This run uses the ASAP7 PDK with modified .lib files. The gates' delay, capacitance and power values were changed, so the results differ from those of the original ASAP7. The other PDK files (.lef, .gds, wire RC) are unchanged.

**config.mk**
```make
export PLATFORM = asap7
export DESIGN_NAME = orion_uart_tx
export DESIGN_NICKNAME = d
export VERILOG_FILES = /design/src/rtl/orion_types.sv /design/src/rtl/orion_soc_types.sv /design/src/rtl/orion_sync_fifo.sv /design/src/rtl/orion_uart_tx.sv
export SDC_FILE = /design/constraint.sdc
export NUM_CORES = 1
export LEC_CHECK = 0
export BC_NLDM_LIB_FILES = /design/modified/asap7sc7p5t_AO_RVT_FF_nldm_211120.lib /design/modified/asap7sc7p5t_INVBUF_RVT_FF_nldm_220122.lib /design/modified/asap7sc7p5t_OA_RVT_FF_nldm_211120.lib /design/modified/asap7sc7p5t_SIMPLE_RVT_FF_nldm_211120.lib /design/modified/asap7sc7p5t_SEQ_RVT_FF_nldm_220123.lib
export BUFFER_PORTS_ARGS = -buffer_cell BUFx2_ASAP7_75t_R
export CORE_MARGIN = 1
export CORE_UTILIZATION = 50
export CORNER = BC
export DETAILED_ROUTE_END_ITERATION = 7
export GPL_TIMING_DRIVEN = 0
export MAX_ROUTING_LAYER = M5
export PLACE_DENSITY = 0.72
export SYNTH_ARGS = -nofsm -noshare
export SYNTH_HDL_FRONTEND = slang
export SYNTH_SLANG_ARGS = --single-unit
export TNS_END_PERCENT = 30
```
**constraint.sdc**
```tcl
# times in ps, capacitances in fF
create_clock -name clk_i -period 990 [get_ports clk_i]
set_clock_uncertainty 15 [all_clocks]
set_input_delay 49.5 -clock clk_i [delete_from_list [all_inputs] [get_ports clk_i]]
set_output_delay 49.5 -clock clk_i [all_outputs]
set_load 0.5 [all_outputs]
```
**src/rtl/orion_types.sv**
```systemverilog
// Core-wide bus widths shared by every data-memory responder in orion_soc.
package orion_types;

  localparam int ADDRW = 32;
  localparam int DATAW = 32;
  localparam int MASKW = DATAW / 8;

endpackage

```
**src/rtl/orion_soc_types.sv**
```systemverilog
// SoC-level constants: UART address map, STATUS bit layout and TX FSM states.
package orion_soc_types;

  import orion_types::*;

  // Base address the SoC decoder uses to select the UART
  localparam logic [ADDRW-1:0] UART_BASE_ADDR = 32'h1000_0000;

  // Register byte offsets inside the UART window
  localparam logic [3:0] UART_TXDATA  = 4'h0;
  localparam logic [3:0] UART_STATUS  = 4'h4;
  localparam logic [3:0] UART_BAUDDIV = 4'h8;
  localparam logic [3:0] UART_IRQEN   = 4'hC;

  // STATUS register bit positions
  localparam int STAT_FULL      = 0;
  localparam int STAT_EMPTY     = 1;
  localparam int STAT_BUSY      = 2;
  localparam int STAT_OVF       = 3;
  localparam int STAT_LEVEL_LSB = 8;
  localparam int STAT_LEVEL_MSB = 15;

  typedef enum logic [1:0] {
    IDLE  = 2'd0,
    START = 2'd1,
    DATA  = 2'd2,
    STOP  = 2'd3
  } uart_tx_state_e;

endpackage

```
**src/rtl/orion_sync_fifo.sv**
```systemverilog
// Single-clock FIFO with occupancy count; push is ignored when full and pop
// when empty, so callers may drive the strobes unconditionally.
module orion_sync_fifo #(
  parameter int DATAW = 8,
  parameter int DEPTH = 8
) (
  input  logic                     clk,
  input  logic                     rst,
  input  logic                     push,
  input  logic                     pop,
  input  logic [DATAW-1:0]         wr_data,
  output logic [DATAW-1:0]         rd_data,
  output logic                     full,
  output logic                     empty,
  output logic [$clog2(DEPTH):0]   level
);

  localparam int AW = $clog2(DEPTH);
  localparam logic [AW:0] FULL_LEVEL = (AW + 1)'(DEPTH);

  logic [DATAW-1:0] mem [DEPTH];
  logic [AW-1:0]    wr_ptr;
  logic [AW-1:0]    rd_ptr;
  logic             do_push;
  logic             do_pop;

  assign full    = (level == FULL_LEVEL);
  assign empty   = (level == '0);
  assign do_push = push & ~full;
  assign do_pop  = pop & ~empty;
  assign rd_data = mem[rd_ptr];

  // Storage array; contents need no reset since level gates every read
  always_ff @(posedge clk) begin
    if (do_push) begin
      mem[wr_ptr] <= wr_data;
    end
  end

  // Pointers wrap naturally at DEPTH; level tracks simultaneous push/pop
  always_ff @(posedge clk or posedge rst) begin
    if (rst) begin
      wr_ptr <= '0;
      rd_ptr <= '0;
      level  <= '0;
    end else begin
      if (do_push) begin
        wr_ptr <= wr_ptr + 1'b1;
      end
      if (do_pop) begin
        rd_ptr <= rd_ptr + 1'b1;
      end
      case ({do_push, do_pop})
        2'b10:   level <= level + 1'b1;
        2'b01:   level <= level - 1'b1;
        default: level <= level;
      endcase
    end
  end

endmodule

```
**src/rtl/orion_uart_tx.sv**
```systemverilog
// Memory-mapped 8N1 UART transmitter on the data-memory valid/resp bus.
// Optional interrupt (IRQEN register and irq_o port) is built only when the
// macro ORION_UART_IRQ_EN is defined.
module orion_uart_tx
  import orion_types::*;
  import orion_soc_types::*;
#(
  parameter int          FIFO_DEPTH  = 8,
  parameter logic [15:0] DEFAULT_DIV = 16'd867
) (
  input  logic             clk_i,
  input  logic             rst_i,
  input  logic [ADDRW-1:0] addr_i,
  input  logic [DATAW-1:0] wdata_i,
  input  logic [MASKW-1:0] mask_i,
  input  logic             we_i,
  input  logic             valid_i,
  output logic [DATAW-1:0] rdata_o,
  output logic             resp_o,
  output logic             tx_o
`ifdef ORION_UART_IRQ_EN
  ,
  output logic             irq_o
`endif
);

  localparam int LW = $clog2(FIFO_DEPTH) + 1;

  uart_tx_state_e state;
  uart_tx_state_e state_d;
  logic [15:0]    bit_cnt;
  logic [15:0]    bit_cnt_d;
  logic [2:0]     bit_idx;
  logic [2:0]     bit_idx_d;
  logic [7:0]     shift;
  logic [7:0]     shift_d;
  logic           tx_q;
  logic           tx_d;
  logic           busy;

  logic             resp_q;
  logic [DATAW-1:0] rdata_q;
  logic [DATAW-1:0] rd_mux;
  logic [15:0]      baud_div;
  logic             ovf;

  logic       accept;
  logic       wr_en;
  logic [3:0] reg_off;
  logic       push_req;
  logic       fifo_push;
  logic       fifo_pop;
  logic       ovf_set;
  logic       ovf_clr;
  logic       fifo_full;
  logic       fifo_empty;
  logic [LW-1:0] fifo_level;
  logic [7:0]    fifo_rd_data;

`ifdef ORION_UART_IRQ_EN
  logic irq_en;
  logic irq_q;
`endif

  // Only address bits [3:2] and the low data/mask lanes carry meaning here
  logic unused_bits;
  assign unused_bits = ^{addr_i[ADDRW-1:4], addr_i[1:0],
                         wdata_i[DATAW-1:16], mask_i[MASKW-1:2]};

  // A request is taken only when no response is outstanding
  assign accept  = valid_i & ~resp_q;
  assign wr_en   = accept & we_i;
  assign reg_off = {addr_i[3:2], 2'b00};

  // Full is judged before any same-cycle pop, so a full FIFO always drops
  assign push_req  = wr_en & (reg_off == UART_TXDATA) & mask_i[0];
  assign fifo_push = push_req & ~fifo_full;
  assign ovf_set   = push_req & fifo_full;
  assign ovf_clr   = wr_en & (reg_off == UART_STATUS) & mask_i[0] & wdata_i[STAT_OVF];

  orion_sync_fifo #(
    .DATAW (8),
    .DEPTH (FIFO_DEPTH)
  ) u_fifo (
    .clk     (clk_i),
    .rst     (rst_i),
    .push    (fifo_push),
    .pop     (fifo_pop),
    .wr_data (wdata_i[7:0]),
    .rd_data (fifo_rd_data),
    .full    (fifo_full),
    .empty   (fifo_empty),
    .level   (fifo_level)
  );

  // Register read mux; reads never change state
  always_comb begin
    rd_mux = '0;
    case (reg_off)
      UART_STATUS: begin
        rd_mux[STAT_FULL]  = fifo_full;
        rd_mux[STAT_EMPTY] = fifo_empty;
        rd_mux[STAT_BUSY]  = busy;
        rd_mux[STAT_OVF]   = ovf;
        rd_mux[STAT_LEVEL_MSB:STAT_LEVEL_LSB] = 8'(fifo_level);
      end
      UART_BAUDDIV: rd_mux[15:0] = baud_div;
`ifdef ORION_UART_IRQ_EN
      UART_IRQEN:   rd_mux[0] = irq_en;
`else
      UART_IRQEN:   rd_mux = '0;
`endif
      default:      rd_mux = '0;
    endcase
  end

  // One-cycle response strobe; read data is held at zero outside it
  always_ff @(posedge clk_i or posedge rst_i) begin
    if (rst_i) begin
      resp_q  <= 1'b0;
      rdata_q <= '0;
    end else begin
      resp_q  <= accept;
      rdata_q <= (accept & ~we_i) ? rd_mux : '0;
    end
  end

  // Overflow flag (a same-cycle set beats the clear) and byte-masked divisor
  always_ff @(posedge clk_i or posedge rst_i) begin
    if (rst_i) begin
      ovf      <= 1'b0;
      baud_div <= DEFAULT_DIV;
    end else begin
      if (ovf_set) begin
        ovf <= 1'b1;
      end else if (ovf_clr) begin
        ovf <= 1'b0;
      end
      if (wr_en && reg_off == UART_BAUDDIV) begin
        if (mask_i[0]) baud_div[7:0]  <= wdata_i[7:0];
        if (mask_i[1]) baud_div[15:8] <= wdata_i[15:8];
      end
    end
  end

`ifdef ORION_UART_IRQ_EN
  // Interrupt enable and level interrupt; a push this cycle drops it next cycle
  always_ff @(posedge clk_i or posedge rst_i) begin
    if (rst_i) begin
      irq_en <= 1'b0;
      irq_q  <= 1'b0;
    end else begin
      if (wr_en && reg_off == UART_IRQEN && mask_i[0]) begin
        irq_en <= wdata_i[0];
      end
      irq_q <= irq_en & fifo_empty & ~busy & ~fifo_push;
    end
  end

  assign irq_o = irq_q;
`endif

  // TX state register, bit timing counters, shift register and registered line
  always_ff @(posedge clk_i or posedge rst_i) begin
    if (rst_i) begin
      state   <= IDLE;
      bit_cnt <= '0;
      bit_idx <= '0;
      shift   <= '0;
      tx_q    <= 1'b1;
    end else begin
      state   <= state_d;
      bit_cnt <= bit_cnt_d;
      bit_idx <= bit_idx_d;
      shift   <= shift_d;
      tx_q    <= tx_d;
    end
  end

  // Next-state logic; the divisor is sampled only at each counter reload
  always_comb begin
    state_d   = state;
    bit_cnt_d = bit_cnt;
    bit_idx_d = bit_idx;
    shift_d   = shift;
    fifo_pop  = 1'b0;
    case (state)
      IDLE: begin
        if (!fifo_empty) begin
          fifo_pop  = 1'b1;
          shift_d   = fifo_rd_data;
          bit_cnt_d = baud_div;
          state_d   = START;
        end
      end
      START: begin
        if (bit_cnt == '0) begin
          bit_cnt_d = baud_div;
          bit_idx_d = '0;
          state_d   = DATA;
        end else begin
          bit_cnt_d = bit_cnt - 16'd1;
        end
      end
      DATA: begin
        if (bit_cnt == '0) begin
          bit_cnt_d = baud_div;
          shift_d   = {1'b0, shift[7:1]};
          if (bit_idx == 3'd7) begin
            state_d = STOP;
          end else begin
            bit_idx_d = bit_idx + 3'd1;
          end
        end else begin
          bit_cnt_d = bit_cnt - 16'd1;
        end
      end
      STOP: begin
        if (bit_cnt == '0) begin
          state_d = IDLE;
        end else begin
          bit_cnt_d = bit_cnt - 16'd1;
        end
      end
      default: state_d = IDLE;
    endcase
  end

  // Line level for the upcoming state, so tx_o is a clean flop output
  always_comb begin
    busy = (state != IDLE);
    tx_d = 1'b1;
    case (state_d)
      START:   tx_d = 1'b0;
      DATA:    tx_d = shift_d[0];
      default: tx_d = 1'b1;
    endcase
  end

  assign tx_o    = tx_q;
  assign resp_o  = resp_q;
  assign rdata_o = rdata_q;

endmodule

```
**asap7_excerpts/config.mk**
```make
# Some lines of asap7/config.mk
# A value set with ?= is a default, which the design's own settings replace.
export DONT_USE_CELLS          = *x1p*_ASAP7* *xp*_ASAP7*
export DONT_USE_CELLS          += SDF* ICG*
export PLACE_DENSITY ?= 0.60
export MIN_ROUTING_LAYER       ?= M2
export MIN_CLK_ROUTING_LAYER   ?= M4
export MAX_ROUTING_LAYER       ?= M7
```
**asap7_excerpts/tech.lef**
```lef
# Some lines of asap7/lef/asap7_tech_1x_201209.lef
LAYER M2
  TYPE ROUTING ;
  DIRECTION HORIZONTAL ;
  WIDTH 0.018 ;
  PITCH 0.045 0.036 ;
END M2
LAYER M3
  TYPE ROUTING ;
  DIRECTION VERTICAL ;
  PITCH 0.036 ;
  WIDTH 0.018 ;
END M3
LAYER M4
  TYPE ROUTING ;
  DIRECTION HORIZONTAL ;
  PITCH 0.048 ;
  WIDTH 0.024 ;
END M4
LAYER M5
  TYPE ROUTING ;
  DIRECTION VERTICAL ;
  PITCH 0.048 ;
  WIDTH 0.024 ;
END M5
LAYER M6
  TYPE ROUTING ;
  DIRECTION HORIZONTAL ;
  PITCH 0.064 ;
  WIDTH 0.032 ;
END M6
LAYER M7
  TYPE ROUTING ;
  DIRECTION VERTICAL ;
  PITCH 0.064 ;
  WIDTH 0.032 ;
  TYPE ROUTING ;
  DIRECTION VERTICAL ;
END M7
# Some lines of asap7/lef/asap7sc7p5t_28_R_1x_220121a.lef
SITE asap7sc7p5t
  CLASS CORE ;
  SIZE 0.054 BY 0.270 ;
END asap7sc7p5t
```
**asap7_excerpts/setRC.tcl**
```tcl
# Some lines of asap7/setRC.tcl
# Resistance in kohm and capacitance in fF, per um of wire. Final timing uses extracted values instead.
set_layer_rc -layer M2 -resistance 4.62311E-02 -capacitance 1.84542E-01
set_layer_rc -layer M3 -resistance 3.63251E-02 -capacitance 1.53955E-01
set_layer_rc -layer M4 -resistance 2.03083E-02 -capacitance 1.89434E-01
set_layer_rc -layer M5 -resistance 1.93005E-02 -capacitance 1.71593E-01
set_layer_rc -layer M6 -resistance 1.18619E-02 -capacitance 1.76146E-01
set_layer_rc -layer M7 -resistance 1.25311E-02 -capacitance 1.47030E-01
set_wire_rc -signal -resistance 3.23151E-02 -capacitance 1.73323E-01
set_wire_rc -clock -resistance 5.13971E-02 -capacitance 1.44549E-01
```
**asap7_excerpts/modified/cells.lib**
```liberty
/* modified .lib (not the original values) */
/* Excerpt of the modified library that the flow read. It holds, for a selection of cell families,
   the type with the most total area after synthesis (run 1). It also covers part of the worst setup
   path after layout (run 1). Some of that path's arcs have their delay table, with only the index
   points near the path's slews and loads. Of an arc's conditions, only those that set its delay on
   the path are kept. Further tables are examples, with their first few index points only. Units and
   nominal conditions, the same in each file, are given once. Other cells, attributes and tables are
   omitted. */
/* /design/modified/asap7sc7p5t_AO_RVT_FF_nldm_211120.lib (modified) */
library (asap7sc7p5t_AO_RVT_FF_nldm_211120) {
  delay_model : table_lookup;
  capacitive_load_unit (1,ff);
  leakage_power_unit : "1pW";
  time_unit : "1ps";
  voltage_unit : "1V";
  nom_voltage : 0.77;
  lu_table_template (delay_template_7x7_x1) {
    variable_1 : input_net_transition;
    variable_2 : total_output_net_capacitance;
  }
  cell (AO21x1_ASAP7_75t_R) {
    area : 0.08748;
    leakage_power () {
      value : 84.4756;
    }
    pin (Y) {
      direction : output;
      function : "(A1 * A2) + (B)";
      timing () {
        related_pin : "A2";
        timing_sense : positive_unate;
        timing_type : combinational;
        cell_fall (delay_template_7x7_x1) {
          index_1 ("20, 40");
          index_2 ("1.44, 2.88");
          values ( \
            "22.636, 26.9995", \
            "26.9397, 31.3472" \
          );
        }
      }
    }
    pin (A1) {
      direction : input;
      capacitance : 0.551807;
    }
    pin (A2) {
      direction : input;
      capacitance : 0.564414;
    }
    pin (B) {
      direction : input;
      capacitance : 0.564672;
    }
  }
}
/* /design/modified/asap7sc7p5t_INVBUF_RVT_FF_nldm_220122.lib (modified) */
library (asap7sc7p5t_INVBUF_RVT_FF_nldm_211120) {
  lu_table_template (delay_template_7x7_x1) {
    variable_1 : input_net_transition;
    variable_2 : total_output_net_capacitance;
  }
  cell (BUFx2_ASAP7_75t_R) {
    area : 0.0729;
    leakage_power () {
      value : 129.598;
    }
    pin (Y) {
      direction : output;
      function : "A";
      timing () {
        related_pin : "A";
        timing_sense : positive_unate;
        timing_type : combinational;
        cell_fall (delay_template_7x7_x1) {
          index_1 ("10, 20, 40");
          index_2 ("1.44, 2.88, 5.76, 11.52");
          values ( \
            "26.1574, 30.0065, 36.5945, 48.6699", \
            "31.596, 35.4602, 42.0528, 54.0548", \
            "39.8688, 43.9581, 50.7756, 62.9353" \
          );
        }
      }
    }
    pin (A) {
      direction : input;
      capacitance : 0.467404;
    }
  }
  cell (INVx1_ASAP7_75t_R) {
    area : 0.04374;
    leakage_power () {
      value : 41.4226;
    }
    pin (Y) {
      direction : output;
      function : "!A";
      timing () {
        related_pin : "A";
        timing_sense : negative_unate;
        timing_type : combinational;
        cell_rise (delay_template_7x7_x1) {
          index_1 ("5, 10, 20");
          index_2 ("0.72, 1.44, 2.88");
          values ( \
            "4.73622, 6.5371, 10.0635", \
            "6.08402, 8.07062, 11.5811", \
            "7.99143, 10.6302, 14.7884" \
          );
        }
      }
    }
    pin (A) {
      direction : input;
      capacitance : 0.533298;
    }
  }
}
/* /design/modified/asap7sc7p5t_OA_RVT_FF_nldm_211120.lib (modified) */
library (asap7sc7p5t_OA_RVT_FF_nldm_211120) {
  lu_table_template (delay_template_7x7_x1) {
    variable_1 : input_net_transition;
    variable_2 : total_output_net_capacitance;
  }
  power_lut_template (power_template_7x7_x1) {
    variable_1 : input_transition_time;
    variable_2 : total_output_net_capacitance;
  }
  cell (OA21x2_ASAP7_75t_R) {
    area : 0.10206;
    leakage_power () {
      value : 159.831;
    }
    pin (Y) {
      direction : output;
      function : "(A1 * B) + (A2 * B)";
      timing () {
        related_pin : "B";
        timing_sense : positive_unate;
        timing_type : combinational;
        when : "(A1 * !A2)";
        cell_rise (delay_template_7x7_x1) {
          index_1 ("10, 20, 40");
          index_2 ("1.44, 2.88");
          values ( \
            "20.9092, 24.0194", \
            "23.0966, 26.2023", \
            "26.4899, 29.6766" \
          );
        }
      }
      internal_power () {
        related_pin : "B";
        when : "(!A1 * A2)";
        rise_power (power_template_7x7_x1) {
          index_1 ("5, 10, 20");
          index_2 ("1.44, 2.88");
          values ( \
            "0.183513, 0.192006", \
            "0.178526, 0.186455", \
            "0.174507, 0.180181" \
          );
        }
      }
    }
    pin (A1) {
      direction : input;
      capacitance : 0.488502;
    }
    pin (A2) {
      direction : input;
      capacitance : 0.512307;
    }
    pin (B) {
      direction : input;
      capacitance : 0.502694;
    }
  }
}
/* /design/modified/asap7sc7p5t_SIMPLE_RVT_FF_nldm_211120.lib (modified) */
library (asap7sc7p5t_SIMPLE_RVT_FF_nldm_250407) {
  lu_table_template (delay_template_7x7) {
    variable_1 : input_net_transition;
    variable_2 : total_output_net_capacitance;
  }
  power_lut_template (power_template_7x7) {
    variable_1 : input_transition_time;
    variable_2 : total_output_net_capacitance;
  }
  cell (AND3x1_ASAP7_75t_R) {
    area : 0.08748;
    pin (Y) {
      direction : output;
      function : "(A * B * C)";
      timing () {
        related_pin : "B";
        timing_sense : positive_unate;
        timing_type : combinational;
        cell_fall (delay_template_7x7) {
          index_1 ("40, 80");
          index_2 ("1.44, 2.88, 5.76, 11.52");
          values ( \
            "33.1895, 38.9226, 49.7821, 71.0568", \
            "41.3125, 47.2222, 58.0903, 79.423" \
          );
        }
      }
    }
    pin (A) {
      direction : input;
      capacitance : 0.653322;
    }
    pin (B) {
      direction : input;
      capacitance : 0.612447;
    }
    pin (C) {
      direction : input;
      capacitance : 0.645417;
    }
  }
  cell (AND4x1_ASAP7_75t_R) {
    area : 0.10206;
    cell_leakage_power : 64.4999;
    leakage_power () {
      value : 64.4999;
    }
    pin (Y) {
      direction : output;
      function : "(A * B * C * D)";
    }
    pin (A) {
      direction : input;
      capacitance : 0.65759;
    }
    pin (B) {
      direction : input;
      capacitance : 0.613859;
    }
    pin (C) {
      direction : input;
      capacitance : 0.612111;
    }
    pin (D) {
      direction : input;
      capacitance : 0.630056;
    }
  }
  cell (FAx1_ASAP7_75t_R) {
    area : 0.20412;
    cell_leakage_power : 283.589;
    leakage_power () {
      value : 283.589;
    }
    pin (CON) {
      direction : output;
      function : "(!A * !B) + (!A * !CI) + (!B * !CI)";
      timing () {
        related_pin : "A";
        timing_sense : negative_unate;
        timing_type : combinational;
        cell_rise (delay_template_7x7) {
          index_1 ("5, 10, 20");
          index_2 ("0.72, 1.44");
          values ( \
            "19.2432, 24.4216", \
            "21.0985, 26.2944", \
            "24.4926, 29.6882" \
          );
        }
      }
    }
    pin (SN) {
      direction : output;
      function : "(A * B * !CI) + (A * !B * CI) + (!A * B * CI) + (!A * !B * !CI)";
    }
    pin (A) {
      direction : input;
      capacitance : 1.94112;
    }
    pin (B) {
      direction : input;
      capacitance : 2.12988;
    }
    pin (CI) {
      direction : input;
      capacitance : 1.56873;
    }
  }
  cell (NAND2x1_ASAP7_75t_R) {
    area : 0.08748;
    cell_leakage_power : 135.822;
    leakage_power () {
      value : 135.822;
    }
    pin (Y) {
      direction : output;
      function : "(!A) + (!B)";
      timing () {
        related_pin : "B";
        timing_sense : negative_unate;
        timing_type : combinational;
        cell_rise (delay_template_7x7) {
          index_1 ("20, 40");
          index_2 ("0.72, 1.44");
          values ( \
            "13.6628, 17.4624", \
            "18.1284, 23.1064" \
          );
        }
      }
      internal_power () {
        related_pin : "B";
        rise_power (power_template_7x7) {
          index_1 ("5, 10");
          index_2 ("0.72, 1.44, 2.88");
          values ( \
            "0.207194, 0.22653, 0.244222", \
            "0.188973, 0.205749, 0.225262" \
          );
        }
      }
    }
    pin (A) {
      direction : input;
      capacitance : 0.722917;
    }
    pin (B) {
      direction : input;
      capacitance : 0.723969;
    }
  }
  cell (NOR2x1_ASAP7_75t_R) {
    area : 0.08748;
    cell_leakage_power : 58.2586;
    leakage_power () {
      value : 58.2586;
    }
    pin (Y) {
      direction : output;
      function : "(!A * !B)";
      timing () {
        related_pin : "A";
        timing_sense : negative_unate;
        timing_type : combinational;
        cell_rise (delay_template_7x7) {
          index_1 ("5, 10");
          index_2 ("0.72, 1.44, 2.88");
          values ( \
            "6.24663, 7.9858, 11.3874", \
            "7.36866, 9.16334, 12.5819" \
          );
        }
      }
    }
    pin (A) {
      direction : input;
      capacitance : 1.08944;
    }
    pin (B) {
      direction : input;
      capacitance : 1.10419;
    }
  }
  cell (OR3x1_ASAP7_75t_R) {
    area : 0.08748;
    cell_leakage_power : 107.754;
    leakage_power () {
      value : 107.754;
    }
    pin (Y) {
      direction : output;
      function : "(A) + (B) + (C)";
    }
    pin (A) {
      direction : input;
      capacitance : 0.45105;
    }
    pin (B) {
      direction : input;
      capacitance : 0.423099;
    }
    pin (C) {
      direction : input;
      capacitance : 0.445925;
    }
  }
  cell (OR5x1_ASAP7_75t_R) {
    area : 0.11664;
    pin (Y) {
      direction : output;
      function : "(A) + (B) + (C) + (D) + (E)";
      timing () {
        related_pin : "E";
        timing_sense : positive_unate;
        timing_type : combinational;
        cell_fall (delay_template_7x7) {
          index_1 ("20, 40");
          index_2 ("0.72, 1.44, 2.88");
          values ( \
            "50.6974, 55.452, 63.185", \
            "54.264, 59.0408, 66.7816" \
          );
        }
      }
    }
    pin (A) {
      direction : input;
      capacitance : 0.391465;
    }
    pin (B) {
      direction : input;
      capacitance : 0.36051;
    }
    pin (C) {
      direction : input;
      capacitance : 0.359127;
    }
    pin (D) {
      direction : input;
      capacitance : 0.359407;
    }
    pin (E) {
      direction : input;
      capacitance : 0.387538;
    }
  }
  cell (TIEHIx1_ASAP7_75t_R) {
    area : 0.04374;
    cell_leakage_power : 1.107;
    leakage_power () {
      value : 1.107;
    }
    pin (H) {
      direction : output;
      function : "1";
    }
  }
  cell (XNOR2x2_ASAP7_75t_R) {
    area : 0.16038;
    cell_leakage_power : 208.393;
    leakage_power () {
      value : 208.393;
    }
    pin (Y) {
      direction : output;
      function : "(A * B) + (!A * !B)";
      timing () {
        related_pin : "A";
        timing_sense : non_unate;
        timing_type : combinational;
        cell_rise (delay_template_7x7) {
          index_1 ("5, 10");
          index_2 ("1.44, 2.88, 5.76");
          values ( \
            "34.0059, 37.7244, 44.4005", \
            "35.9007, 39.6281, 46.2975" \
          );
        }
      }
    }
    pin (A) {
      direction : input;
      capacitance : 0.746746;
    }
    pin (B) {
      direction : input;
      capacitance : 0.699895;
    }
  }
}
/* /design/modified/asap7sc7p5t_SEQ_RVT_FF_nldm_220123.lib (modified) */
library (asap7sc7p5t_SEQ_RVT_FF_nldm_220123) {
  lu_table_template (delay_template_7x7) {
    variable_1 : input_net_transition;
    variable_2 : total_output_net_capacitance;
  }
  power_lut_template (passive_power_template_7x1) {
    variable_1 : input_transition_time;
  }
  cell (DFFASRHQNx1_ASAP7_75t_R) {
    area : 0.37908;
    leakage_power () {
      value : 232.619;
    }
    pin (QN) {
      direction : output;
      function : "IQN";
      timing () {
        related_pin : "CLK";
        timing_sense : non_unate;
        timing_type : rising_edge;
        cell_fall (delay_template_7x7) {
          index_1 ("10, 20, 40, 80");
          index_2 ("1.44, 2.88, 5.76, 11.52");
          values ( \
            "71.7822, 82.5836, 99.0516, 125.617", \
            "76.5634, 87.3795, 103.848, 130.409", \
            "83.6544, 94.4548, 110.937, 137.514", \
            "93.0734, 103.88, 120.355, 146.96" \
          );
        }
      }
    }
    pin (CLK) {
      direction : input;
      capacitance : 0.442774;
      internal_power () {
        when : "(!D * !RESETN * !SETN * !QN)";
        rise_power (passive_power_template_7x1) {
          index_1 ("5, 10, 20");
          values ( \
            "0.18063, 0.178016, 0.175485" \
          );
        }
      }
    }
    pin (D) {
      direction : input;
      capacitance : 0.548618;
    }
    pin (RESETN) {
      direction : input;
      capacitance : 0.70656;
    }
    pin (SETN) {
      direction : input;
      capacitance : 1.02472;
    }
    ff (IQN,IQNN) {
      clear : "!SETN";
      clocked_on : "CLK";
      next_state : "!D";
      preset : "!RESETN";
    }
  }
}
```
(results with the modified .lib)
== Cells and area after synthesis (run 1), for the excerpt's cell types ==
{| class="wikitable"
|+ Cells by type
! cell type !! count !! area of all instances (um2)
|-
| DFFASRHQNx1 || 74 || 28.052
|-
| NAND2x1 || 113 || 9.885
|-
| OA21x2 || 84 || 8.573
|-
| BUFx2 || 66 || 4.811
|-
| INVx1 || 108 || 4.724
|-
| OR3x1 || 41 || 3.587
|-
| AO21x1 || 40 || 3.499
|-
| AND4x1 || 21 || 2.143
|-
| OR5x1 || 12 || 1.400
|-
| AND3x1 || 15 || 1.312
|-
| NOR2x1 || 15 || 1.312
|-
| XNOR2x2 || 7 || 1.123
|-
| FAx1 || 1 || 0.204
|-
| TIEHIx1 || 1 || 0.044
|-
| types not in the excerpt (24) || 201 || 34.482
|-
| total || 799 || 105.151
|}

== Slew, load and delay along the final worst setup path (run 1) ==
With extracted wires. A load is pins plus wire; the timer also models wire resistance, so a delay can differ from the table's value at that load.

* Path type: reg-to-reg
* Clock arrival at the launching flip-flop: 107.0 ps

{| class="wikitable"
|+ Arcs
! cell type !! pins !! edges !! input wire delay (ps) !! input slew (ps) !! fanout !! load (fF) !! cell delay (ps)
|-
| DFFASRHQNx1 || CLK->QN || rise->fall || 0.0 || 21.9 || 6 || 5.43 || 102.3
|-
| AND3x1 || B->Y || fall->fall || 0.3 || 69.0 || 5 || 3.75 || 48.1
|-
| AO21x1 || A2->Y || fall->fall || 0.2 || 35.4 || 4 || 2.36 || 28.6
|-
| BUFx2 || A->Y || fall->fall || 0.4 || 18.4 || 10 || 6.58 || 42.7
|-
| OR5x1 || E->Y || fall->fall || 0.3 || 35.0 || 1 || 1.83 || 60.1
|-
| BUFx2 || A->Y || fall->fall || 0.6 || 27.9 || 7 || 5.74 || 44.9
|-
| BUFx2 || A->Y || fall->fall || 1.1 || 32.2 || 10 || 6.72 || 49.2
|-
| NAND2x1 || B->Y || fall->rise || 0.5 || 36.3 || 1 || 0.63 || 16.7
|-
| OA21x2 || B->Y || rise->rise || 0.1 || 20.6 || 1 || 0.70 || 21.6
|}

* Data arrival time: 524.6 ps
* Data required time: 1068.8 ps
* Slack: 544.2 ps

(results with the modified .lib)
==> flow_metrics.tcl, run 1 <==
set metrics [dict create \
    seq_power_share_pct 34.1 \
    ir_worst_vdd_v 0.00174 \
    synthFlopType "DFFASRHQNx1" \
    switchingPower_uw 197 \
    fp.dieW_um 16.5 \
    numCtsBuffers 17 \
    cts.htree.levels 4 \
    p_leak_uw 0.104 \
    cts_root_buf "BUFx4" \
    p_clk_share_pct 37.4 \
    grt_overflow_total 0 \
    fp-row-count 53 \
    grt_pass1_wl_mm 3.36 \
    fmax_mhz 2240 \
    grt_max_degree 50 \
    dieArea_um2 272 \
    drt_iter0_drc 218 \
    ys_ff_latch 138 \
    drtPass1Iterations 4 \
    drv_cap 0 \
    ios 106 \
    synth_top_area_share_pct 26.7 \
    final.setup.tns_ps 0 \
    via_per_inst 6.88 \
    tightest_slew_ps 136 \
    fin_area_um2 126 \
    grt_pass1_vias 6811 \
    relSlewSlack_pct 57.6 \
    async_flop_share_pct 53.6 \
    port_buffers 31 \
    antenna_cells 0 \
    worstPathArrival_ps 525 \
    critPathLaunchType "flip-flop" \
    slew_violations 0 \
    ant_nets 0 \
    synth.distinct_cells 38 \
    min_path_type "in -> reg" \
    clkLatencyLatePin_ps 109 \
    netSwitchingFraction_pct 39.1 \
    ctsLongestPathBuffers 2 \
    worst-path-max-fanout 10 \
    worstSetupPathType "reg -> reg" \
    synthTopCellsByArea "DFFASRHQNx1, DFFHQNx1, NAND2x1" \
    yosys.area.top_type "DFFASRHQNx1" \
    initial_core_util_pct 50.8 \
    die_y_um 16.5 \
    min_period_over_period_pct 45.0 \
    ys_seq_area_share_pct 44.4 \
    hold_viol 0 \
    synthesis.area_um2 105 \
    hold_buffers 58 \
    rsz0062_at_grt "false" \
    drive_above_1_share_pct 35.5 \
    vias 7689 \
    dp.cells 1025 \
    yosysWarnings 1 \
    hpwl_mm 1.48 \
    track_usage_pct 12.6 \
    intPower_uw 306 \
    yosysMostFrequentCell "NAND2x1" \
    crit_required_ps 1069 \
    drcViolationCount 0 \
    ctsResizeCount 0 \
    num-fill-cells 1132 \
    cts_setup_buffers 0 \
    syn_avg_cell_area_um2 0.132 \
    setup_viol 0 \
    final_cell_count_no_fill 1117 \
    fin_crit_ps 446 \
    power_density_nw_per_um2 3990 \
    gp_congestion 0.650 \
    post_dp_cell_area_um2 115 \
    end_kind "flip-flop" \
    cts.clk_slew.worst_paths_ps 24 \
    synth_commonest_cells "NAND2x1, INVx1, OA21x2" \
    wirelength_mm 2.10 \
    coreArea_um2 207 \
    syn_inst 799 \
    status "complete, no violations" \
    syn_to_final_growth_pct 20.0 \
    comb_power_share_pct 28.5 \
    nets 1071 \
    cts_tree "done" \
    routedWlPerCell_um 1.88 \
    numClockSinks 138 \
]
-- sequential cells by signal (all words and copies together) (netlist names), 4 cells and up --
signal / count
u_fifo.level: 4
u_fifo.mem: 64
rdata_o: 16
bit_cnt: 16
shift: 8
baud_div: 16
-- stage by stage --
step	setup slack [ps]	power [uW]	hold WS, ps	util (%)
2_1_floorplan	594	290	24.0	-
3_3_place_gp	546	308	44.6	55.2
3_5_place_dp	544	310	43.5	55.4
4_1_cts	546	502	0.448	60.9
5_1_grt	532	521	0.203	60.9
6_report	544	503	4.34	60.9
-- placed cells by master (no fill, tap or decap), types with 2 or more instances in the layout --
| cell type | Yosys | layout |
|---|---|---|
| BUFx2 | 66 | 157 |
| NAND2x1 | 113 | 113 |
| INVx1 | 108 | 107 |
| OA21x2 | 84 | 84 |
| DFFASRHQNx1 | 74 | 74 |
| TIEHIx1 | 1 | 74 |
| DFFHQNx1 | 64 | 64 |
| OR3x1 | 41 | 41 |
| AO21x1 | 40 | 40 |
| OA211x2 | 30 | 30 |
| AND2x2 | 22 | 22 |
| AND4x1 | 21 | 21 |
| TIELOx1 | 1 | 16 |
| BUFx10 | 0 | 16 |
| AND3x1 | 15 | 15 |
| OR4x1 | 15 | 15 |
| NOR2x1 | 15 | 15 |
| OR5x1 | 12 | 12 |
| OAI22x1 | 9 | 9 |
| AO32x1 | 9 | 9 |
| BUFx3 | 7 | 7 |
| XNOR2x2 | 7 | 7 |
| BUFx6f | 6 | 6 |
| OR2x2 | 6 | 6 |
| CKINVDCx8 | 0 | 6 |
| AND5x1 | 5 | 5 |
| NAND3x1 | 5 | 5 |
| OAI21x1 | 5 | 5 |
| AOI21x1 | 4 | 4 |
| AOI22x1 | 4 | 4 |
| INVx3 | 0 | 2 |
| INVx4 | 0 | 2 |
| CKINVDCx5p33 | 0 | 2 |
-- final timing paths --
path / from / to / slack, ps / depth (start not counted)
worst max-delay path: u_fifo.level[1] / u_fifo.mem[5][7] / 544 / 8
worst min-delay path: wdata_i[13] / baud_div[13] / 4 / 5
worst max register to register: u_fifo.level[1] / u_fifo.mem[5][7] / 544 / 8
worst min register to register: baud_div[2] / rdata_o[2] / 42 / 1
max in group asynchronous: rst_i / baud_div[6] / 835 / 6
min in group asynchronous: rst_i / bit_idx[1] / 10 / 6
-- routing by layer --
| metal | routed length [um] | GRT usage (%) | vias to the layer above | share of wire (%) |
|---|---|---|---|---|
| M1 | - | - | 2971 | - |
| M2 | 829 | 23.1 | 4233 | 39 |
| M3 | 1040 | 19.4 | 420 | 49 |
| M4 | 180 | 2.40 | 65 | 8.6 |
| M5 | 55 | 2.39 | 0 | 2.6 |
| M6 | 0 | - | 0 | 0 |
| M7 | 0 | - | - | 0 |
-- critical path: stages, from the launching register on --
cell and delay [ps]:
DFFASRHQNx1 102, AND3x1 48, AO21x1 29, BUFx2 43
OR5x1 60, BUFx2 45, BUFx2 49, NAND2x1 17
OA21x2 22
-- area by class of cell --
type	count	area, um2	area share, %
Sequential cell	138	46.7	37.0
Inverter	108	4.74	3.75
Clock inverter	14	3.34	2.65
Tap cell	106	3.09	2.45
Multi-Input combinational cell	471	47.2	37.4
Tie cell	90	3.94	3.12
Buffer	80	6.42	5.08
Timing Repair Buffer	92	6.95	5.51
Clock buffer	18	3.81	3.02
-- logic make-up after synthesis --
family | share of synthesized area [%]
compound gates | 19.3
xor+xnor | 1.22
fa+ha+maj | 0.319
buf+inv | 10.6
flops | 44.4
other cells | 0.0832
simple gates | 24.1
-- power by group through the flow --
stage | clock network, uW | logic [uW] | registers (uW)
finish | 188 | 144 | 172
CTS | 188 | 142 | 171
global placement | 0 | 133 | 175
detailed placement | 0 | 135 | 175
floorplan | 0 | 121 | 169
global route | 196 | 151 | 174
(Power assumes the default switching activity.)
==> inputs of run 2 (changes only) <==
ABC_AREA = 1   (was default)
clock period = 460 ps   (was 990 ps; I/O delays follow)
(results with the modified .lib)
==> run 2 against run 1 <==
Global-route usage increased by 0.26 points. Die area is 4.5% higher. Area after synthesis rose by 5.1%. Critical path depth increased by 4. Sequential share of layout area decreased by 2.3 points. Critical endpoint is now u_fifo.mem[6][6].
==> flow_metrics.tcl, run 2 <==
set metrics [dict create \
    synthTopCellsByArea "DFFASRHQNx1, DFFHQNx1, NOR2x1" \
    grt_overflow_total 0 \
    setup_viol 0 \
    fmax_mhz 2420 \
    die_y_um 16.9 \
    drt_iter0_drc 120 \
    worstPathArrival_ps 489 \
    cp_slowest_cell "DFFASRHQNx1" \
    slew_violations 0 \
    tightest_slew_ps 127 \
    layout_common_cells "BUFx2, NOR2x1, INVx1" \
    cts.clk_slew.worst_paths_ps 21 \
    crit_path_max_incr_delay_ps 88 \
    synthesis.area_um2 111 \
    min_period_over_period_pct 90.0 \
    via_per_inst 6.32 \
    crit_required_ps 535 \
    wl_m4_um 160 \
    synth_commonest_cells "NOR2x1, INVx1, AOI21x1" \
    track_usage_pct 12.8 \
    dieArea_um2 285 \
    cts.htree.levels 4 \
    synthFlopType "DFFASRHQNx1" \
    worstPathCellList "AND2x4 > NAND2x2 > BUFx2 > NOR3x2 > BUFx2 > INVx5 > NOR2x2 > NAND2x2 > BUFx12f > NOR2x1 > BUFx2 > AOI21x1" \
    hold_viol 0 \
    post_dp_cell_area_um2 120 \
    fin_crit_ps 414 \
    power_density_nw_per_um2 6350 \
    min_path_type "in -> reg" \
    wirelength_mm 2.20 \
    rsz0062_at_grt "false" \
    routedWlPerCell_um 1.82 \
    syn_avg_cell_area_um2 0.134 \
    fin_area_um2 135 \
    dr_wl_m3_mm 1.15 \
    worst-path-max-fanout 10 \
    cts_tree "done" \
    yosys.area.top_type "DFFASRHQNx1" \
    ios 106 \
    grt_pass1_wl_mm 3.58 \
    coreArea_um2 216 \
    gp_congestion 0.642 \
    syn_to_final_growth_pct 21.8 \
    p_leak_uw 0.108 \
    ys_ff_latch 138 \
    ir_worst_vdd_v 0.00230 \
    end_kind "flip-flop" \
    synth.distinct_cells 37 \
    drt-m2-wl_um 811 \
    critPathTopFamily "buffers and inverters" \
    path_buf_inv 5 \
    relSlewSlack_pct 60.2 \
    syn_inst 827 \
    drv_cap 0 \
    ys_seq_area_share_pct 42.3 \
    grt_max_degree 49 \
    largest_register_ffs 64 \
    antenna_cells 0 \
    layout_commonest_cell "BUFx2" \
    numClockSinks 138 \
    hpwl_mm 1.50 \
    ctsResizeCount 0 \
    port_buffers 33 \
    fp.dieW_um 16.9 \
    finalCoreUtilization_pct 62.4 \
    vias 7621 \
    critPathLaunchType "flip-flop" \
    dp.cells 1057 \
    final_cell_count_no_fill 1206 \
    drtPass1Iterations 4 \
    fp-row-count 54 \
    path_common_cell "BUFx2" \
    nets 1158 \
    ant_nets 0 \
    grt_pass1_vias 7278 \
    clkLatencyLatePin_ps 107 \
    yosysWarnings 1 \
    numCtsBuffers 17 \
    cts_root_buf "BUFx4" \
    initial_core_util_pct 51.2 \
    drive_above_1_share_pct 27.2 \
    drcViolationCount 0 \
    yosysMostFrequentCell "NOR2x1" \
    final.setup.tns_ps 0 \
    ctsLongestPathBuffers 2 \
    regMostFlops "u_fifo.mem" \
    status "complete, no violations" \
    async_flop_share_pct 53.6 \
    worstSetupPathType "reg -> reg" \
    synth_top_area_share_pct 25.4 \
]
==> run 2: kinds of logic (layout without fill, tap and decap cells) <==
logic type	count (synthesis)	in the layout	share of synthesized area, %
fa+ha+maj	1	1	0.185
simple gates	289	289	25.4
compound gates	219	219	20.7
flops	138	138	42.3
buf+inv	165	348	9.50
xor+xnor	13	13	1.89
other cells	2	90	0.0791
==> run 2: power by group <==
group | total (uW) | switching (uW) | internal (uW)
registers | 298 | 42.8 | 255
logic | 170 | 95.8 | 73.8
clock network | 387 | 185 | 202
total | 855 | 324 | 531
==> run 2: area by class of cell <==
class | instances | area (um2)
fillers | 1091 | 81.1
multi-input cells | 522 | 53.2
flip-flops and latches | 138 | 46.7
repair buffers | 151 | 11.3
plain buffers | 54 | 5.48
inverters | 111 | 5.03
clock buffers | 20 | 3.99
tie cells | 90 | 3.94
well taps | 108 | 3.15
clock inverters | 12 | 1.84
==> run 2: what timing repair did <==
item,CTS,global route
setup buffers,0,0
hold buffers,117,0
hold endpoints to repair,179,0
==> run 2: worst paths after layout <==
path | start | end | slack (ps) | cells past startpoint
worst max register to register | resp_o | u_fifo.mem[6][6] | 46 | 12
min in group asynchronous | rst_i | bit_cnt[12] | 14 | 7
worst min register to register | u_fifo.mem[6][4] | u_fifo.mem[6][4] | 42 | 1
worst max-delay path | resp_o | u_fifo.mem[6][6] | 46 | 12
worst min-delay path | wdata_i[4] | u_fifo.mem[4][4] | 4 | 6
max in group asynchronous | rst_i | tx_o | 313 | 7
==> run 2: layer usage <==
layer | vias to the layer above | part of all wire [%] | GRT usage [%]
M3 | 363 | 52 | 21.2
M6 | 0 | 0 | -
M7 | - | 0 | -
M2 | 4167 | 37 | 21.4
M1 | 3018 | - | -
M4 | 73 | 7.3 | 2.30
M5 | 0 | 3.4 | 3.00
==> run 2: worst reg2reg max path, stage by stage (launching register included) <==
cell and delay (ps):
DFFASRHQNx1 88, AND2x4 42, NAND2x2 12, BUFx2 35
NOR3x2 12, BUFx2 41, INVx5 16, NOR2x2 16
NAND2x2 33, BUFx12f 40, NOR2x1 9, BUFx2 29
AOI21x1 10
==> run 2: through the flow <==
step / hold WS [ps] / worst slack [ps] / total power, uW
finish: 4.13 / 46.0 / 855
detailed placement: 17.1 / 106 / 450
CTS: 0.435 / 56.1 / 852
global route: 2.36 / 37.7 / 885
floorplan: 6.01 / 133 / 426
global placement: 26.8 / 106 / 448
==> inputs of run 3 (changes only) <==
MAX_ROUTING_LAYER = default   (was M5)
(results with the modified .lib)
==> run 3 against run 2 <==
Hold slack better by 0.18 ps. Combinational power about the same. First-iteration DRC count shrank 7.5%. Critical path depth unchanged. Via count grew 0.98%. Clock power is essentially flat. Final area stayed put. Count of clock-buffer cells in the layout is the same. Register-to-register slack gained 2 ps. Non-clock buffer count is the same. Wire length fell by 0.14%. Critical path type unchanged. Largest power group unchanged.
==> flow_metrics.tcl, run 3 (same netlist as run 2, synthesis figures left out) <==
set metrics [dict create \
    status "complete, no violations" \
    path_buf_inv 5 \
    worst-path-max-fanout 10 \
    p_leak_uw 0.108 \
    hpwl_mm 1.50 \
    initial_core_util_pct 51.2 \
    cp.depth 12 \
    vias 7696 \
    post-place-ws_ps 107 \
    cts_root_buf "BUFx4" \
    numClockSinks 138 \
    dieArea_um2 285 \
    dp.cells 1057 \
    min_path_type "in -> reg" \
    grt_pass1_vias 7282 \
    tightest_slew_ps 128 \
    wirelength_mm 2.20 \
    die_y_um 16.9 \
    numCtsBuffers 17 \
    end_kind "flip-flop" \
    routedWlPerCell_um 1.82 \
    regMostFlops "u_fifo.mem" \
    critPathTopFamily "buffers and inverters" \
    relSlewSlack_pct 60.0 \
    cts_tree "done" \
    nets 1158 \
    setup_viol 0 \
    grt_pass1_wl_mm 3.58 \
    dr_wl_m3_mm 1.15 \
    crit_required_ps 535 \
    drtPass1Iterations 4 \
    antenna_cells 0 \
    drive_above_1_share_pct 27.2 \
    track_usage_pct 9.86 \
    syn_to_final_growth_pct 21.8 \
    final.setup.tns_ps 0 \
    via_per_inst 6.38 \
    cp_slowest_cell "DFFASRHQNx1" \
    fp-row-count 54 \
    r2r_end "u_fifo.mem[6][6]" \
    regToRegStartpoint "resp_o" \
    drt-m2-wl_um 794 \
    hold_viol 0 \
    min_path_cells 6 \
    coreArea_um2 216 \
    crit_path_max_incr_delay_ps 87 \
    drcViolationCount 0 \
    fin_crit_ps 412 \
    worstPathArrival_ps 487 \
    critPathLaunchType "flip-flop" \
    fmax_mhz 2430 \
    final_cell_count_no_fill 1206 \
    post_dp_cell_area_um2 120 \
    layout_commonest_cell "BUFx2" \
    drt_iter0_drc 111 \
    cts.clk_slew.worst_paths_ps 21 \
    min_period_over_period_pct 89.5 \
    layout_common_cells "BUFx2, NOR2x1, INVx1" \
    ctsLongestPathBuffers 2 \
    min_from "wdata_i[4]" \
    worstSetupPathType "reg -> reg" \
    grt_max_degree 49 \
    fp.dieW_um 16.9 \
    clkLatencyLatePin_ps 107 \
    gp_congestion 0.582 \
    ant_nets 0 \
    r2r_slack_ps 48 \
    hold_end "u_fifo.mem[4][4]" \
    port_buffers 33 \
    wl_m4_um 172 \
    path_common_cell "BUFx2" \
    ir_worst_vdd_v 0.00231 \
    ios 106 \
    cts.htree.levels 4 \
    drv_cap 0 \
    largest_register_ffs 64 \
    power_density_nw_per_um2 6340 \
    fin_area_um2 135 \
    power_uw 854 \
    slew_violations 0 \
    worstRegToRegCells 12 \
    cts_setup_buffers 0 \
    timing.final.ws_setup_ps 48.4 \
    rsz0062_at_grt "false" \
    grt_overflow_total 0 \
    worstPathCellList "AND2x4 > NAND2x2 > BUFx2 > NOR3x2 > BUFx2 > INVx5 > NOR2x2 > NAND2x2 > BUFx12f > NOR2x1 > BUFx2 > AOI21x1" \
]
## run 3: worst max path at each step
stage / start / end
6_report: resp_o / u_fifo.mem[6][6]
5_1_grt: resp_o / u_fifo.mem[6][6]
4_1_cts: resp_o / u_fifo.mem[6][6]
3_5_place_dp: state[1] / u_fifo.level[2]
3_3_place_gp: state[1] / u_fifo.level[2]
2_1_floorplan: state[1] / u_fifo.level[2]
## run 3: layout make-up
type                       count  area [um2]
fill                        1091        81.1
multi-input combinational    522        53.2
sequential                   138        46.7
timing repair buffer         151        11.3
buffer                        54        5.48
inverter                     111        5.03
clock buffer                  20        3.99
tie                           90        3.94
tap                          108        3.15
clock inverter                12        1.84
## run 3: tightest hold or removal path, cell delays in order
cell and delay, ps:
BUFx2 18, BUFx2 22, BUFx2 23, BUFx2 43
NOR2x1 12, AOI21x1 7
## run 3: per-layer routing
metal  part of all wire, %  vias to the layer above  global-route usage (%)
M6                       0                        0                       0
M2                      36                     4218                    21.5
M5                     3.5                        0                    3.00
M4                     7.8                       74                    2.33
M7                       0                        -                       0
M3                      52                      386                    21.1
M1                       -                     3018                       -
## run 3: stage by stage
step           util [%]  hold slack, ps
2_1_floorplan         -            6.01
5_1_grt            62.4            2.48
3_5_place_dp       55.8            17.1
6_report           62.4            4.30
4_1_cts            62.4           0.473
3_3_place_gp       55.6            26.8
## run 3: repair_timing
item                      4_1_cts  5_1_grt
hold endpoints to repair      179        0
gates resized for setup         0        0
hold buffers                  117        0
## run 3: report_power, final
group / internal, uW / switching [uW]
Sequential: 255 / 42.9
Combinational: 73.8 / 95.3
Clock: 202 / 185
